**src/rtl/stop_watch.sv**
```systemverilog
// Minutes:seconds stopwatch with run/pause/clear control.
// Ack is high whenever the watch is not running.
module stop_watch #(
  parameter int TICKS_PER_SEC = 50_000_000
) (
  input  logic       clk,
  input  logic       rst,
  input  logic       stop_watch_en,
  input  logic       start_stop_button,
  input  logic       clear_button,
  output logic [5:0] stop_watch_minutes,
  output logic [5:0] stop_watch_seconds,
  output logic       stop_watch_ack_flag,
  output logic       stop_watch_running,
  output logic       stop_watch_wrap
);

  localparam int PW = $clog2(TICKS_PER_SEC);
  localparam logic [PW-1:0] P_LAST =
    PW'(TICKS_PER_SEC - 1);

  typedef enum logic [1:0] {
    IDLE,
    RUNNING,
    PAUSED
  } state_t;

  state_t          state_q, state_d;
  logic            ss_q, clr_q;
  logic            ss_press, clr_press;
  logic [PW-1:0]   presc_q, presc_d;
  logic [5:0]      min_d, sec_d;
  logic            wrap_d;
  logic            tick;

  assign ss_press  = start_stop_button & ~ss_q;
  assign clr_press = clear_button & ~clr_q;

  always_comb begin
    state_d = state_q;
    presc_d = presc_q;
    tick    = 1'b0;
    if (stop_watch_en) begin
      if (clr_press) begin
        state_d = IDLE;
        presc_d = '0;
      end else begin
        case (state_q)
          IDLE: begin
            if (ss_press) begin
              state_d = RUNNING;
              presc_d = '0;
            end
          end
          RUNNING: begin
            if (ss_press) state_d = PAUSED;
            if (presc_q == P_LAST) begin
              presc_d = '0;
              tick    = 1'b1;
            end else begin
              presc_d = presc_q + 1'b1;
            end
          end
          PAUSED: begin
            if (ss_press) state_d = RUNNING;
          end
          default: state_d = IDLE;
        endcase
      end
    end
  end

  // Clear wins; otherwise a tick advances the count.
  always_comb begin
    min_d  = stop_watch_minutes;
    sec_d  = stop_watch_seconds;
    wrap_d = 1'b0;
    if (stop_watch_en && clr_press) begin
      min_d = '0;
      sec_d = '0;
    end else if (tick) begin
      if (stop_watch_seconds == 6'd59) begin
        sec_d = '0;
        if (stop_watch_minutes == 6'd59) begin
          min_d  = '0;
          wrap_d = 1'b1;
        end else begin
          min_d = stop_watch_minutes + 6'd1;
        end
      end else begin
        sec_d = stop_watch_seconds + 6'd1;
      end
    end
  end

  always_ff @(posedge clk or posedge rst) begin
    if (rst) begin
      state_q            <= IDLE;
      presc_q            <= '0;
      ss_q               <= 1'b0;
      clr_q              <= 1'b0;
      stop_watch_minutes <= '0;
      stop_watch_seconds <= '0;
      stop_watch_wrap    <= 1'b0;
    end else begin
      state_q            <= state_d;
      presc_q            <= presc_d;
      ss_q               <= start_stop_button;
      clr_q              <= clear_button;
      stop_watch_minutes <= min_d;
      stop_watch_seconds <= sec_d;
      stop_watch_wrap    <= wrap_d;
    end
  end

  assign stop_watch_ack_flag = (state_q != RUNNING);
  assign stop_watch_running  = (state_q == RUNNING);

endmodule

```
**config.mk**
```make
export PLATFORM = ihp-sg13g2
export DESIGN_NAME = stop_watch
export DESIGN_NICKNAME = d
export VERILOG_FILES = /design/src/rtl/stop_watch.sv
export SDC_FILE = /design/constraint.sdc
export NUM_CORES = 1
export LEC_CHECK = 0
export BUFFER_PORTS_ARGS = -buffer_cell sg13g2_buf_1
export CAP_MARGIN = 20
export CORE_ASPECT_RATIO = 1.1
export CORE_UTILIZATION = 56
export CTS_CLUSTER_DIAMETER = 80
export DETAILED_ROUTE_END_ITERATION = 8
export GPL_ROUTABILITY_DRIVEN = 0
export PLACE_DENSITY = 0.77
export SLEW_MARGIN = 20
export SYNTH_ARGS = -nofsm -noshare
export SYNTH_HDL_FRONTEND = slang
export SYNTH_SLANG_ARGS = --single-unit
export TNS_END_PERCENT = 20
```
**constraint.sdc**
```tcl
create_clock -name clk -period 2.02 [get_ports clk]
set_clock_uncertainty 0.2 [all_clocks]
set_input_delay 0.202 -clock clk [delete_from_list [all_inputs] [get_ports clk]]
set_output_delay 0.202 -clock clk [all_outputs]
set_load 0.02 [all_outputs]
```
**ihp-sg13g2_excerpts/config.mk**
```make
# Excerpt of ihp-sg13g2/config.mk
# A value set with ?= is a default, which the design's own settings replace.
export DONT_USE_CELLS += \
sg13g2_lgcp_1 \
sg13g2_sighold \
sg13g2_slgcp_1 \
sg13g2_dfrbp_2
export CORE_MARGIN ?= 17.5
export PLACE_DENSITY ?= 0.65
export MIN_ROUTING_LAYER    ?= Metal2
export MAX_ROUTING_LAYER    ?= Metal5
```
**ihp-sg13g2_excerpts/tech.lef**
```lef
# Excerpt of ihp-sg13g2/lef/sg13g2_tech.lef
LAYER Metal1
  TYPE ROUTING ;
  DIRECTION HORIZONTAL ;
  PITCH 0.42 ;
  WIDTH 0.16 ;
END Metal1
LAYER Metal2
  TYPE ROUTING ;
  DIRECTION VERTICAL ;
  PITCH 0.48 ;
  WIDTH 0.20 ;
END Metal2
LAYER Metal3
  TYPE ROUTING ;
  DIRECTION HORIZONTAL ;
  PITCH 0.42 ;
  WIDTH 0.20 ;
END Metal3
LAYER Metal4
  TYPE ROUTING ;
  DIRECTION VERTICAL ;
  PITCH 0.48 ;
  WIDTH 0.20 ;
END Metal4
LAYER Metal5
  TYPE ROUTING ;
  DIRECTION HORIZONTAL ;
  PITCH 0.42 ;
  WIDTH 0.20 ;
END Metal5
# Excerpt of ihp-sg13g2/lef/sg13g2_stdcell.lef
SITE CoreSite
  CLASS CORE ;
  SIZE 0.48 BY 3.78 ;
END CoreSite
```
**ihp-sg13g2_excerpts/setRC.tcl**
```tcl
# Excerpt of ihp-sg13g2/setRC.tcl
# Resistance in kohm and capacitance in pF, per um of wire. Final timing uses extracted values instead.
set_layer_rc -layer Metal2 -resistance 2.53519E-03 -capacitance 1.69121E-04
set_layer_rc -layer Metal3 -resistance 1.54329E-03 -capacitance 1.82832E-04
set_layer_rc -layer Metal4 -resistance 6.31424E-04 -capacitance 1.66454E-04
set_layer_rc -layer Metal5 -resistance 6.84051E-04 -capacitance 8.57431E-05
set_wire_rc -signal -resistance 2.07259E-03 -capacitance 1.73072E-04
set_wire_rc -clock -resistance 2.48603E-03 -capacitance 1.44812E-04
```
**ihp-sg13g2_excerpts/cells.lib**
```liberty
/* Parts of the Liberty data used for synthesis and timing (excerpt, values as in the source). It
   holds, for a selection of cell families, the type with the most total area after synthesis of the
   first run. Some cells of the worst setup path after synthesis of the first run are included.
   Delay tables are given for some arcs of that path, cut to the rows and columns near its slews and
   loads. Where several tables fit an arc's edges, the slowest sets its delay; tables that set no
   delay on this path are left out. The other tables are samples, cut to their first index points.
   Other cells, attributes and tables are omitted. */
/* ihp-sg13g2/lib/sg13g2_stdcell_typ_1p20V_25C.lib */
library (sg13g2_stdcell_typ_1p20V_25C) {
  delay_model : table_lookup;
  capacitive_load_unit (1,pf);
  leakage_power_unit : "1pW";
  time_unit : "1ns";
  voltage_unit : "1V";
  input_threshold_pct_fall : 50;
  input_threshold_pct_rise : 50;
  nom_temperature : 25;
  nom_voltage : 1.2;
  output_threshold_pct_fall : 50;
  output_threshold_pct_rise : 50;
  slew_lower_threshold_pct_fall : 20;
  slew_lower_threshold_pct_rise : 20;
  slew_upper_threshold_pct_fall : 80;
  slew_upper_threshold_pct_rise : 80;
  operating_conditions (sg13g2_stdcell_typ_1p20V_25C) {
    process : 1;
    temperature : 25;
    voltage : 1.2;
  }
  power_lut_template (POWER_7x7ds1) {
    variable_1 : input_transition_time;
    variable_2 : total_output_net_capacitance;
  }
  lu_table_template (TIMING_DELAY_7x7ds1) {
    variable_1 : input_net_transition;
    variable_2 : total_output_net_capacitance;
  }
  power_lut_template (passive_POWER_7x1ds1) {
    variable_1 : input_transition_time;
  }
  cell (sg13g2_a21oi_1) {
    area : 9.072;
    cell_leakage_power : 114.477;
    pin (Y) {
      direction : "output";
      function : "!((A1*A2)+B1)";
      max_capacitance : 0.3;
    }
    pin (A1) {
      direction : "input";
      capacitance : 0.00301392;
      rise_capacitance : 0.00298592;
      fall_capacitance : 0.00304192;
    }
    pin (A2) {
      direction : "input";
      capacitance : 0.00304949;
      rise_capacitance : 0.00309582;
      fall_capacitance : 0.00300316;
    }
    pin (B1) {
      direction : "input";
      capacitance : 0.00287829;
      rise_capacitance : 0.0029488;
      fall_capacitance : 0.00280779;
    }
  }
  cell (sg13g2_buf_4) {
    area : 14.5152;
    pin (X) {
      direction : "output";
      function : "A";
      max_capacitance : 1.2;
      timing () {
        related_pin : "A";
        timing_sense : positive_unate;
        timing_type : combinational;
        cell_rise (TIMING_DELAY_7x7ds1) {
          index_1 ("0.0966, 0.174, 0.3294");
          index_2 ("0.001, 0.0936");
          values ( \
            "0.112562, 0.189354", \
            "0.142069, 0.221334", \
            "0.186016, 0.270647" \
          );
        }
      }
    }
    pin (A) {
      direction : "input";
      capacitance : 0.00370215;
      rise_capacitance : 0.0038592;
      fall_capacitance : 0.00354511;
    }
  }
  cell (sg13g2_dfrbpq_1) {
    area : 48.9888;
    cell_leakage_power : 510.516;
    pin (Q) {
      direction : "output";
      function : "IQ";
      max_capacitance : 0.3;
    }
    pin (CLK) {
      direction : "input";
      capacitance : 0.00276968;
      rise_capacitance : 0.00296935;
      fall_capacitance : 0.00253673;
      internal_power () {
        rise_power (passive_POWER_7x1ds1) {
          index_1 ("0.0186, 0.0966, 0.174");
          values ( \
            "0.0110468, 0.0106605, 0.0106869" \
          );
        }
      }
    }
    pin (D) {
      direction : "input";
      capacitance : 0.00141962;
      rise_capacitance : 0.00140953;
      fall_capacitance : 0.00142972;
    }
    pin (RESET_B) {
      direction : "input";
      capacitance : 0.00508666;
      rise_capacitance : 0.00509659;
      fall_capacitance : 0.00507838;
    }
    ff (IQ,IQN) {
      clear : "RESET_B'";
      clocked_on : "CLK";
      next_state : "D";
    }
  }
  cell (sg13g2_nand3_1) {
    area : 9.072;
    cell_leakage_power : 87.1848;
    pin (Y) {
      direction : "output";
      function : "!(A*B*C)";
      max_capacitance : 0.3;
      timing () {
        related_pin : "B";
        timing_sense : negative_unate;
        timing_type : combinational;
        cell_fall (TIMING_DELAY_7x7ds1) {
          index_1 ("0.0186, 0.0966");
          index_2 ("0.001, 0.0234, 0.039");
          values ( \
            "0.0533148, 0.188643, 0.281644", \
            "0.0793009, 0.223065, 0.316535" \
          );
        }
      }
    }
    pin (A) {
      direction : "input";
      capacitance : 0.00287977;
      rise_capacitance : 0.00291574;
      fall_capacitance : 0.0028438;
    }
    pin (B) {
      direction : "input";
      capacitance : 0.00300949;
      rise_capacitance : 0.00311491;
      fall_capacitance : 0.00290407;
    }
    pin (C) {
      direction : "input";
      capacitance : 0.00297917;
      rise_capacitance : 0.00310025;
      fall_capacitance : 0.00285809;
    }
  }
  cell (sg13g2_nor2_1) {
    area : 7.2576;
    cell_leakage_power : 82.9235;
    pin (Y) {
      direction : "output";
      function : "!(A+B)";
      max_capacitance : 0.3;
    }
    pin (A) {
      direction : "input";
      capacitance : 0.00304068;
      rise_capacitance : 0.00301218;
      fall_capacitance : 0.00306918;
    }
    pin (B) {
      direction : "input";
      capacitance : 0.00291906;
      rise_capacitance : 0.00299277;
      fall_capacitance : 0.00284534;
    }
  }
  cell (sg13g2_nor4_2) {
    area : 21.7728;
    pin (Y) {
      direction : "output";
      function : "!(A+B+C+D)";
      max_capacitance : 0.6;
      timing () {
        related_pin : "B";
        timing_sense : negative_unate;
        timing_type : combinational;
        cell_rise (TIMING_DELAY_7x7ds1) {
          index_1 ("0.174, 0.3294");
          index_2 ("0.001, 0.0468");
          values ( \
            "0.148284, 0.429142", \
            "0.171035, 0.469407" \
          );
        }
      }
    }
    pin (A) {
      direction : "input";
      capacitance : 0.00575888;
      rise_capacitance : 0.00569235;
      fall_capacitance : 0.0058254;
    }
    pin (B) {
      direction : "input";
      capacitance : 0.00571716;
      rise_capacitance : 0.00569981;
      fall_capacitance : 0.0057345;
    }
    pin (C) {
      direction : "input";
      capacitance : 0.00567206;
      rise_capacitance : 0.00570015;
      fall_capacitance : 0.00564397;
    }
    pin (D) {
      direction : "input";
      capacitance : 0.00553397;
      rise_capacitance : 0.00571868;
      fall_capacitance : 0.00534926;
    }
  }
  cell (sg13g2_o21ai_1) {
    area : 9.072;
    cell_leakage_power : 126.64;
    pin (Y) {
      direction : "output";
      function : "!((A1+A2)*B1)";
      max_capacitance : 0.3;
      internal_power () {
        related_pin : "B1";
        rise_power (POWER_7x7ds1) {
          index_1 ("0.0186, 0.0966, 0.174");
          index_2 ("0.001, 0.0234, 0.039");
          values ( \
            "0.00172614, 0.00224959, 0.00224182", \
            "0.00156982, 0.00200902, 0.00204874", \
            "0.00172095, 0.00186158, 0.00200056" \
          );
        }
      }
    }
    pin (A1) {
      direction : "input";
      capacitance : 0.00337155;
      rise_capacitance : 0.00346418;
      fall_capacitance : 0.00327892;
    }
    pin (A2) {
      direction : "input";
      capacitance : 0.0033406;
      rise_capacitance : 0.00352754;
      fall_capacitance : 0.00315366;
    }
    pin (B1) {
      direction : "input";
      capacitance : 0.00320963;
      rise_capacitance : 0.00329962;
      fall_capacitance : 0.00311964;
    }
  }
  cell (sg13g2_xor2_1) {
    area : 14.5152;
    pin (X) {
      direction : "output";
      function : "(A^B)";
      max_capacitance : 0.3;
      timing () {
        related_pin : "B";
        timing_sense : positive_unate;
        timing_type : combinational;
        when : "!A";
        cell_fall (TIMING_DELAY_7x7ds1) {
          index_1 ("0.0186, 0.0966");
          index_2 ("0.001, 0.0234, 0.039");
          values ( \
            "0.0809645, 0.141876, 0.177067", \
            "0.112178, 0.174534, 0.210026" \
          );
        }
      }
    }
    pin (A) {
      direction : "input";
      capacitance : 0.00574527;
      rise_capacitance : 0.00581365;
      fall_capacitance : 0.00567688;
    }
    pin (B) {
      direction : "input";
      capacitance : 0.00513561;
      rise_capacitance : 0.00521677;
      fall_capacitance : 0.00505445;
    }
  }
}
```
=== Yosys cells after proc, flatten, opt, wreduce, memory -nomap -nowiden ===
Cells that the tools add are included.

* Logic and storage cells: 55
* Input port bits: 5
* Memories kept: 0
* Bits in latches: 0
* Bits in registers: 43
* Bits in writable memories: 0
* Memory bits (read-only): 0

* Eq/ne operators: 9
* Div/mod/pow operators: 0
* Reductions and logical operators: 9
* Multiply operators: 0
* Shifts and indexed selects: 0
* Add/subtract/negate cells: 3
* Bitwise gates (word level): 4
* Mux-type cells: 23
* $lt $le $gt $ge: 0

{| class="wikitable"
|+ Operator list
! cell !! number
|-
| 26-bit two-way mux || 3
|-
| 26-bit one-hot mux with 2 select lines || 1
|-
| 6-bit two-way mux || 7
|-
| 26-bit by 1-bit adder with 26-bit output (second input constant) || 1
|-
| 26-bit equality test (second input constant) || 1
|-
| 6-bit by 1-bit adder with 6-bit output (second input constant) || 2
|-
| 6-bit equality test (second input constant) || 2
|-
| 1-bit two-way mux || 8
|-
| 2-bit two-way mux || 3
|-
| 3-bit by 1-bit != test with 1-bit output (second input constant) || 2
|-
| 3-bit AND reduction || 2
|-
| 2-bit one-hot mux with 2 select lines || 1
|-
| 2-bit nonzero test || 2
|-
| 3-bit != test (second input constant) || 1
|-
| 3-bit nonzero test || 1
|-
| 1-bit bitwise AND || 2
|-
| 2-bit by 1-bit equality test with 1-bit output (second input constant) || 1
|-
| 2-bit equality test (second input constant) || 1
|-
| 2-bit zero test || 1
|-
| 2-bit by 1-bit != test with 1-bit output (second input constant) || 1
|-
| 1-bit inverter || 2
|-
| 2-bit AND reduction || 1
|-
| 2-bit OR reduction || 1
|-
| 1-bit logical AND || 1
|}

=== Longest topological paths before layout ===
Gate-level depths: netlist of the first run.

* Word-level depth: 7
* Depth in mapped cells: 7

=== Least setup slack after synthesis of the first run ===
Ideal clock, no wire load.

* Path type: reg2reg
* Start: reg presc_q[3]
* End: reg presc_q[21]
* Clock period less this slack: 1449 ps
* Library setup time: 127 ps
* Arrival time: 1122 ps
* Stages on the path, launching flop included: 7
* Setup slack: 571 ps
* Required time: 1693 ps
* Path through: dfrbpq_1 -> nand4_1 -> nor4_2 -> buf_4 -> nand3_1 -> xor2_1 -> o21ai_1

* Cells in the longest elaborated chain, start to end: 4

{| class="wikitable"
|+ RTL lines
! what !! RTL line !! text
|-
| start: declaration || 31 || <nowiki>logic [PW-1:0] presc_q, presc_d;</nowiki>
|-
| start signal: assignment || 107 || <nowiki>presc_q <= presc_d;</nowiki>
|-
| 26-bit by 1-bit adder with 26-bit output or 26-bit equality test (tied branches) || 61, 57 ||
|-
| 26-bit two-way mux (*) || 57 || <nowiki>if (presc_q == P_LAST) begin</nowiki>
|-
| 26-bit one-hot mux with 2 select lines (*) || 48 || <nowiki>case (state_q)</nowiki>
|-
| 26-bit two-way mux (*) || 44 || <nowiki>if (clr_press) begin</nowiki>
|}

Mark *: on every way between the ends. The rest lies on a longest branch, timed or not.
A chain may end at the register's enable or synchronous reset.

=== Worst setup path in the final report of the first run ===
* Start: in clear_button
* End: reg stop_watch_minutes[2]

* Cells in the longest elaborated chain, start to end: 5

{| class="wikitable"
|+ RTL lines
! what !! RTL line !! text
|-
| start: declaration || 10 || <nowiki>input logic clear_button,</nowiki>
|-
| 1-bit bitwise AND (*) || 37 || <nowiki>assign clr_press = clear_button & ~clr_q;</nowiki>
|-
| 1-bit two-way mux || 44 ||
|-
| 1-bit two-way mux || 43 || <nowiki>if (stop_watch_en) begin</nowiki>
|-
| 2-bit nonzero test (no source line) || - ||
|-
| 2-bit AND reduction (no source line) || - ||
|-
| end signal: assignment || 110 || <nowiki>stop_watch_minutes <= min_d;</nowiki>
|-
| end: declaration || 11 || <nowiki>output logic [5:0] stop_watch_minutes,</nowiki>
|}

Marks and branches as above.

=== Cells and area after synthesis of the first run, for the excerpt's cell types ===
{| class="wikitable"
|+ Instances and area
! cell type !! number !! area (µm²)
|-
| dfrbpq_1 || 43 || 2106.5
|-
| o21ai_1 || 31 || 281.2
|-
| nand3_1 || 27 || 244.9
|-
| a21oi_1 || 20 || 181.4
|-
| nor2_1 || 18 || 130.6
|-
| nor4_2 || 4 || 87.1
|-
| buf_4 || 3 || 43.5
|-
| xor2_1 || 1 || 14.5
|-
| types not in the excerpt (23) || 152 || 1522.1
|-
| all cells || 299 || 4612.0
|}

=== Worst setup path after synthesis of the first run, arc by arc ===
Ideal clock, no wire load.

* Path type: reg2reg
* Launch clock arrival: 0.0000 ns

{| class="wikitable"
|+ Arcs
! cell type !! arc !! transitions !! input slew (ns) !! fanout !! load capacitance (pF) !! cell delay (ns)
|-
| dfrbpq_1 || CLK to Q || rise to rise || 0.0000 || 5 || 0.0152 || 0.1887
|-
| nand4_1 || B to Y || rise to fall || 0.0718 || 5 || 0.0220 || 0.2596
|-
| nor4_2 || B to Y || fall to rise || 0.2702 || 4 || 0.0121 || 0.2329
|-
| buf_4 || A to X || rise to rise || 0.1786 || 10 || 0.0308 || 0.1689
|-
| nand3_1 || B to Y || rise to fall || 0.0538 || 1 || 0.0050 || 0.0902
|-
| xor2_1 || B to X || fall to fall || 0.0723 || 1 || 0.0032 || 0.1084
|-
| o21ai_1 || A2 to Y || fall to rise || 0.0491 || 1 || 0.0014 || 0.0729
|}

* Arrival time: 1.1217 ns
* Required time: 1.6927 ns
* Setup slack: 0.5709 ns

==> results.cfg, run 1 <==
[logic_synthesis]
synth_warnings = 1
synthCells = 299
syn_area_per_cell_um2 = 15.43
synth.distinct_cells = 31
synth_seq_area_share = 0.4567
postSynthNetCount = 304
synth-seq-cells = 43
netlist_area_um2 = 4612

[sta]
max_freq_mhz = 560.8
setup_viol = 0
worst_slew_pin_slew_ns = 0.3321
hold_viol_final = 0
finalMaxSlewViolations = 0
drv_fanout = 0
period_share = 0.8827
slew_headroom = 0.8676
fin_crit_ns = 1.783
worst_slack_ns = 0.2369
hold_slack_ns = 0.03744
rsz0062_at_grt = no
fin_setup_tns_ns = 0

[cells_and_area]
multi_input_area_um2 = 2286
final_nets = 352
layout.area.seq_um2 = 2107
antenna_cells = 0
finalNonFillerCells = 350
final_layout_size_suffix_gt1_frac = 0.04857
syn_to_final_growth_pct = 9.127
nFillCells = 396

[floorplan]
dieHeight_um = 130.2
initial_utilization = 0.5917
die_width_um = 121.5
core_area_um2 = 7795
die_area_um2 = 15820
placementRows = 24
io_pins = 20
n_tap_cell = 0

[setup_path]
slowest_stage = dlygate4sd3_1
cp_max_fo = 8
start_kind = input pin
slowest_delay_ns = 0.37
crit_top_cell = buf_1
cp_cell_sequence = dlygate4sd3_1 > buf_1 > nor2b_1 > nor3_2 > buf_1 > buf_1 > nand3_1 > or4_1 > a21oi_1
crit_required_ns = 1.92
cp.arrival_ns = 1.69
end_kind = flop
path_class = in -> reg

[status]
status = finished, final reports clean

[power]
pwr-share-clk = 0.207
pwr-share-seq = 0.722
internal-power_mw = 1.440
design_power_total_mw = 1.751
power_density_nw_per_um2 = 347.9
p_comb_frac = 0.071
switchingPower_uw = 310.5
vdd_drop_max_v = 0.005497
cellLeakagePower_nw = 191.9
switching_share = 0.1773

[detailed_routing]
drt-total-wl_mm = 8.104
drcViolationCount = 0
via_per_inst = 6.634
via_count = 2322
drtPass1Iterations = 5
drt_iter0_drc = 156
postRouteAntennaNets = 0
routedWlPerCell_um = 23.15

[min_path]
holdCritPathClass = in -> reg

[global_routing]
grt.total_usage = 0.07337
grt_pass1_vias = 2255
antenna_found_initial = 0
grt_start_max_net_pins = 9
grt_first_pass_wirelength_mm = 13.35
overflow = 0

[clock_network]
clk_latency_ns = 0.23
clockBufferDepth = 2
h-tree-depth = 3
root_buffer = buf_4
cts_buffers = 9
cts_sinks = 43
path_clk_slew_ns = 0.04
postCtsSetupRepairBufs = 0
cts_tree = built

[placed_design]
dp_cells = 334
hpwl_mm = 6.182
post-place-ws_ns = 0.2647
io_buffers = 19

[flow_run]
cap_violations = 0
per-stage QoR:
step,area (µm²),utilization
floorplan,4612,-
global placement,4843,0.6213
detailed placement,4843,0.6213
CTS,5033,0.6457
global route,5033,0.6457
finish,5033,0.6457
cells in the mapped netlist, drive strengths merged:
| master | n | area (µm²) |
|---|---|---|
| and2 | 9 | 81.65 |
| nand3b | 8 | 101.6 |
| a21o | 1 | 12.70 |
| nor2b | 10 | 90.72 |
| nor2 | 19 | 141.5 |
| mux2 | 5 | 90.72 |
| or3 | 9 | 114.3 |
| buf | 14 | 127.0 |
| and4 | 6 | 87.09 |
| nor3 | 5 | 52.62 |
| nand3 | 27 | 244.9 |
| nand4 | 19 | 206.8 |
| or4 | 6 | 87.09 |
| nand2 | 20 | 145.2 |
| inv | 17 | 92.53 |
| dfrbpq | 43 | 2107 |
| or2 | 4 | 38.10 |
| and3 | 5 | 63.50 |
| nand2b | 8 | 72.58 |
| nor4 | 5 | 97.98 |
| xnor2 | 1 | 14.52 |
| a22oi | 6 | 65.09 |
| o21ai | 31 | 281.2 |
| xor2 | 1 | 14.52 |
| a21oi | 20 | 181.4 |
area by class of cell:
| cell class | count | share of cell area |
|---|---|---|
| multi-input cells | 225 | 0.4542 |
| flip-flops and latches | 43 | 0.4185 |
| repair buffers | 51 | 0.07751 |
| clock buffers | 9 | 0.02596 |
| inverters | 17 | 0.01838 |
| clock inverters | 5 | 0.005407 |
layout by cell type (no fill, tap or decap), types with 10 or more instances in the layout:
cell	instances
buf_1	48
dfrbpq_1	43
o21ai_1	31
nand3_1	27
inv_1	22
nand2_1	20
a21oi_1	20
nand4_1	19
nor2_1	18
nor2b_1	10
cell families after synthesis:
group,count (synthesis),share of synthesized area
AOI/OAI and AO/OA,58,0.1172
xor gates and xnor gates,2,0.006295
buffers and inverters,31,0.04760
DFF,43,0.4567
muxes,5,0.01967
and+or+nand+nor,160,0.3525
worst paths after layout:
kind | start | end | slack, ns | cells after the start
min reg2reg | state_q[1] | state_q[1] | 0.12 | 2
max | clear_button | stop_watch_minutes[2] | 0.24 | 9
max reg2reg | presc_q[14] | stop_watch_seconds[4] | 0.26 | 7
max in group asynchronous | rst | stop_watch_wrap | 1.03 | 4
min in group asynchronous | rst | clr_q | 0.13 | 2
min | stop_watch_en | state_q[1] | 0.04 | 3
worst max-delay path, delay by kind of cell:
kind | cells | cell delay (ns)
AOI/OAI and AO/OA | 1 | 0.07
and+or+nand+nor | 4 | 0.58
buffers and inverters | 4 | 0.81
registers in the layout (all words and copies together), names as in the netlist:
register            cells
clr_q                   1
state_q                 2
presc_q                26
ss_q                    1
stop_watch_minutes      6
stop_watch_seconds      6
stop_watch_wrap         1
power by group through the flow:
stage                     registers (mW)  logic [mW]  clock network [mW]
after floorplan                     1.27      0.0904                   0
after global placement              1.28       0.118                   0
after detailed placement            1.28       0.122                   0
after CTS                           1.26       0.125               0.375
after global routing                1.27       0.141               0.406
final                               1.26       0.125               0.362
per-layer routing:
layer | routed length [µm] | share of wire | up-vias | track usage
Metal5 | 14 | 0.0017 | - | 0
Metal1 | - | - | 1211 | -
Metal4 | 304 | 0.038 | 2 | 0
Metal3 | 3416 | 0.42 | 74 | 0.1126
Metal2 | 4368 | 0.54 | 1035 | 0.1874
what timing repair did:
| item | CTS | global route |
|---|---|---|
| gates resized for setup | 0 | 0 |
| endpoints found under the hold margin | 2 | 0 |
| hold buffers | 2 | 0 |
(Power assumes the default switching activity.)
==> run 2: changes to the inputs <==
--- a/config.mk
+++ b/config.mk
@@ -12,7 +12,9 @@
 export CTS_CLUSTER_DIAMETER = 80
 export DETAILED_ROUTE_END_ITERATION = 8
 export GPL_ROUTABILITY_DRIVEN = 0
+export GPL_TIMING_DRIVEN = 1
 export PLACE_DENSITY = 0.77
+export RECOVER_POWER = 50
 export SLEW_MARGIN = 20
 export SYNTH_ARGS = -nofsm -noshare
 export SYNTH_HDL_FRONTEND = slang
==> results.cfg, run 2 (synthesized netlist as in run 1, its figures left out) <==
[cells_and_area]
final_layout_size_suffix_gt1_frac = 0.04571
syn_to_final_growth_pct = 9.087
final_nets = 352
largest_reg_flops = 26
layout_commonest_cell = buf_1
layout_common_cells = buf_1 (49), dfrbpq_1 (43), o21ai_1 (31)
antenna_cells = 0
top_register = presc_q
finalNonFillerCells = 350
reg_top3 = presc_q (26), stop_watch_minutes (6), stop_watch_seconds (6)
fin_area_um2 = 5031
nFillCells = 396

[power]
cellLeakagePower_nw = 191.8
pwr-share-clk = 0.207
switchingPower_uw = 311.0
internal-power_mw = 1.440
pwr-share-seq = 0.722
power_density_nw_per_um2 = 348.1
vdd_drop_max_v = 0.005497
switching_share = 0.1776
p_comb_frac = 0.071

[setup_path]
crit_required_ns = 1.92
cp.arrival_ns = 1.68
slowest_delay_ns = 0.37
crit_top_cell = buf_1
cp_max_fo = 8
path_class = in -> reg
end_kind = flop
slowest_stage = dlygate4sd3_1
cp_cell_sequence = dlygate4sd3_1 > buf_1 > nor2b_1 > nor3_2 > buf_1 > buf_1 > nand3_1 > or4_1 > a21oi_1
ff2ff_path_depth = 7
start_kind = input pin

[sta]
max_freq_mhz = 561.9
drv_fanout = 0
setup_viol = 0
worst_slack_ns = 0.2402
worst_slew_pin_slew_ns = 0.3315
fin_setup_tns_ns = 0
fin_crit_ns = 1.780
slew_headroom = 0.8678
period_share = 0.8811
rsz0062_at_grt = no
finalMaxSlewViolations = 0
hold_slack_ns = 0.03685
hold_viol_final = 0

[placed_design]
post-place-ws_ns = 0.2647
io_buffers = 19
dp_cells = 334
hpwl_mm = 6.182
placed_cell_area_um2 = 4843

[global_routing]
metal4_usage = 0
grt_first_pass_wirelength_mm = 13.35
grt_pass1_vias = 2255
grt_start_max_net_pins = 9
grtUsagemetal3 = 0.1126
grt.busiest_layer = Metal2
antenna_found_initial = 0
grt.total_usage = 0.07337
metal2_usage = 0.1874
overflow = 0

[clock_network]
clockBufferDepth = 2
root_buffer = buf_4
path_clk_slew_ns = 0.04
cts_sinks = 43
clk_latency_ns = 0.23
cts_tree = built
h-tree-depth = 3
cts_buffers = 9

[floorplan]
placementRows = 24
io_pins = 20
core_area_um2 = 7795
n_tap_cell = 0
die_area_um2 = 15820
initial_utilization = 0.5917
dieHeight_um = 130.2
die_width_um = 121.5

[detailed_routing]
wl_metal4_um = 329
via_per_inst = 6.663
routedWlPerCell_um = 23.17
drt_iter0_drc = 154
metal3_length_mm = 3.396
wl_metal2_mm = 4.353
via_count = 2332
postRouteAntennaNets = 0
drt-total-wl_mm = 8.108
drtPass1Iterations = 5
drcViolationCount = 0

[status]
status = finished, final reports clean

[flow_run]
cap_violations = 0

[min_path]
holdCritPathClass = in -> reg
holdPathStages = 3
run 2: power by group through the flow:
stage	Combinational [mW]	Sequential, mW	Clock [mW]
5_1_grt	0.141	1.27	0.406
4_1_cts	0.125	1.26	0.375
6_report	0.124	1.26	0.363
3_3_place_gp	0.118	1.28	0
2_1_floorplan	0.0904	1.27	0
3_5_place_dp	0.122	1.28	0
run 2: final cells by class:
class	instances	area, µm²	area share
Clock inverter	5	27.22	0.005409
Sequential cell	43	2107	0.4187
Timing Repair Buffer	51	388.3	0.07717
Multi-Input combinational cell	225	2286	0.4544
Clock buffer	9	130.6	0.02596
Inverter	17	92.53	0.01839
run 2: worst paths after layout:
kind                               start               endpoint  slack, ns
min in group asynchronous            rst                  clr_q       0.13
min                        stop_watch_en             state_q[1]       0.04
max in group asynchronous            rst        stop_watch_wrap       0.98
max reg2reg                  presc_q[14]  stop_watch_seconds[4]       0.25
max                         clear_button  stop_watch_minutes[2]       0.24
min reg2reg                   state_q[1]             state_q[1]       0.12
run 2: worst max-delay path, delay by kind of cell:
kind	cells	cell delay, ns
AOI/OAI and AO/OA	1	0.07
buffers and inverters	4	0.81
and+or+nand+nor	4	0.58
run 2: per-layer routing:
metal   vias to the layer above  part of all wire
Metal1                     1212                 -
Metal2                     1038              0.54
Metal3                       76              0.42
Metal4                        6             0.041
Metal5                        -            0.0035
run 2: repair_timing:
action | 4_1_cts | 5_1_grt
hold buffers | 2 | 0
endpoints found under the hold margin | 2 | 0
setup buffers | 0 | 0
gates resized for setup | 0 | 0
run 2: per-stage QoR:
stage               total power, mW  utilization
floorplan                     1.359            -
global placement              1.394       0.6213
detailed placement            1.401       0.6213
CTS                           1.763       0.6457
global route                  1.816       0.6455
finish                        1.751       0.6455
==> run 3: changes to the inputs <==
--- a/config.mk
+++ b/config.mk
@@ -8,7 +8,7 @@
 export BUFFER_PORTS_ARGS = -buffer_cell sg13g2_buf_1
 export CAP_MARGIN = 20
 export CORE_ASPECT_RATIO = 1.1
-export CORE_UTILIZATION = 56
+export CORE_UTILIZATION = 54
 export CTS_CLUSTER_DIAMETER = 80
 export DETAILED_ROUTE_END_ITERATION = 8
 export GPL_ROUTABILITY_DRIVEN = 0
==> constraint.sdc (replaced) <==
create_clock -name clk -period 1.6 [get_ports clk]
set_clock_uncertainty 0.2 [all_clocks]
set_input_delay 0.16 -clock clk [delete_from_list [all_inputs] [get_ports clk]]
set_output_delay 0.16 -clock clk [all_outputs]
set_load 0.02 [all_outputs]
==> results.cfg, run 3 (synthesized netlist as in run 1, its figures left out) <==
[power]
cellLeakagePower_nw = 212.3
vdd_drop_max_v = 0.005441
power_density_nw_per_um2 = 427.3

[setup_path]
path_depth = 7
slowest_stage = dfrbpq_1
cp_top_family = simple AND/OR/NAND/NOR gates
crit_required_ns = 1.51
r2r-start = presc_q[3]
endpoint = presc_q[24]
r2r-end = presc_q[24]
end_kind = flop
slowest_delay_ns = 0.22
critical_path.startpoint = presc_q[3]
reg2reg_slack_ns = 0.06
cp_cell_sequence = nand4_1 > buf_2 > nor4_2 > buf_2 > nand4_1 > or3_1 > nand3_1
ff2ff_path_depth = 7
crit_buf_inv = 2
path_class = reg -> reg
cp_max_fo = 7
cp.arrival_ns = 1.45
start_kind = flop

[floorplan]
io_pins = 20
die_area_um2 = 16240
placementRows = 25
core_area_um2 = 8301
n_tap_cell = 0
dieHeight_um = 131.9
die_width_um = 123.1
initial_utilization = 0.5556

[cells_and_area]
final_nets = 371
final_layout_size_suffix_gt1_frac = 0.07588
top_register = presc_q
syn_to_final_growth_pct = 12.98
nFillCells = 447
reg_top3 = presc_q (26), stop_watch_minutes (6), stop_watch_seconds (6)
layout_common_cells = buf_1 (60), dfrbpq_1 (41), o21ai_1 (31)
largest_reg_flops = 26
layout_commonest_cell = buf_1
utilization = 0.6278
antenna_cells = 0

[sta]
max_freq_mhz = 648.4
drv_fanout = 0
fin_crit_ns = 1.542
setup_viol = 0
fin_setup_tns_ns = 0
finalMaxSlewViolations = 0
rsz0062_at_grt = no
hold_viol_final = 0
period_share = 0.9640
worst_slew_pin_slew_ns = 0.3421
slew_headroom = 0.8636

[clock_network]
cts_buffers = 9
root_buffer = buf_4
clk_latency_ns = 0.23
cts_tree = built
h-tree-depth = 3
path_clk_slew_ns = 0.05
cts_sinks = 43
clockBufferDepth = 2

[global_routing]
overflow = 0
grt_start_max_net_pins = 9
antenna_found_initial = 0
grt_pass1_vias = 2421
grt_first_pass_wirelength_mm = 13.75
grt.total_usage = 0.07086

[flow_run]
cap_violations = 0

[detailed_routing]
metal3_length_mm = 3.348
drt_iter0_drc = 176
drt-total-wl_mm = 8.087
wl_metal2_mm = 4.479
drcViolationCount = 0
wl_metal4_um = 259
via_per_inst = 6.539
routed.top_layer = Metal4
routedWlPerCell_um = 21.92
via_count = 2413
postRouteAntennaNets = 0
drtPass1Iterations = 4

[status]
status = finished, final reports clean

[placed_design]
hpwl_mm = 6.112
io_buffers = 19

[min_path]
holdCritPathClass = in -> async
-- run 3: cell types whose count changed in the layout (fill, tap and decap cells not counted), moves of 2 or more --
cell | previous run | this run
buf_1 | 49 | 60
buf_2 | 0 | 7
dfrbpq_1 | 43 | 41
dfrbpq_2 | 0 | 2
-- run 3: per-layer routing --
metal | vias up | track usage
Metal1 | 1245 | -
Metal2 | 1100 | 0.1858
Metal3 | 68 | 0.1080
Metal4 | 0 | 0
Metal5 | - | 0
-- run 3: repair_timing --
action,in CTS,in global routing
setup buffers,0,2
endpoints found under the hold margin,2,0
hold buffers,2,0
resized for setup,0,5
endpoints found under the setup margin,0,23
-- run 3: power breakdown --
part           total [mW]  switching [mW]  internal (mW)
Clock               0.463           0.247          0.216
Combinational       0.170           0.107         0.0626
Sequential           1.59          0.0461           1.55
-- run 3: worst min path at each step --
stage,endpoint,startpoint,cells past startpoint,slack (ns)
5_1_grt,state_q[0],rst,2,0.06
3_3_place_gp,ss_q,start_stop_button,1,0.06
6_report,state_q[0],rst,2,0.06
3_5_place_dp,ss_q,start_stop_button,1,0.06
4_1_cts,state_q[1],stop_watch_en,4,0.04
2_1_floorplan,clr_q,clear_button,0,-0.008
-- run 3: layout make-up --
cell class / count / area, µm² / area share
multi-input cells: 225 / 2304 / 0.4422
repair buffers: 70 / 546.1 / 0.1048
flip-flops and latches: 43 / 2110 / 0.4049
clock buffers: 9 / 130.6 / 0.02507
inverters: 17 / 92.53 / 0.01776
clock inverters: 5 / 27.22 / 0.005223
-- run 3: per-stage QoR --
stage                     setup slack [ns]  power [mW]  std cells  hold WS [ns]  instance area, µm²
final                              0.05766       2.227        369       0.05587                5211
after global routing              0.005956       2.309        369       0.05858                5211
after CTS                          0.01345       2.232        367       0.04051                5187
after detailed placement           0.02775       1.777        351       0.05988                4997
after global placement             0.06854       1.772        351       0.05656                4997
after floorplan                     0.1509       1.716        299     -0.007770                4612
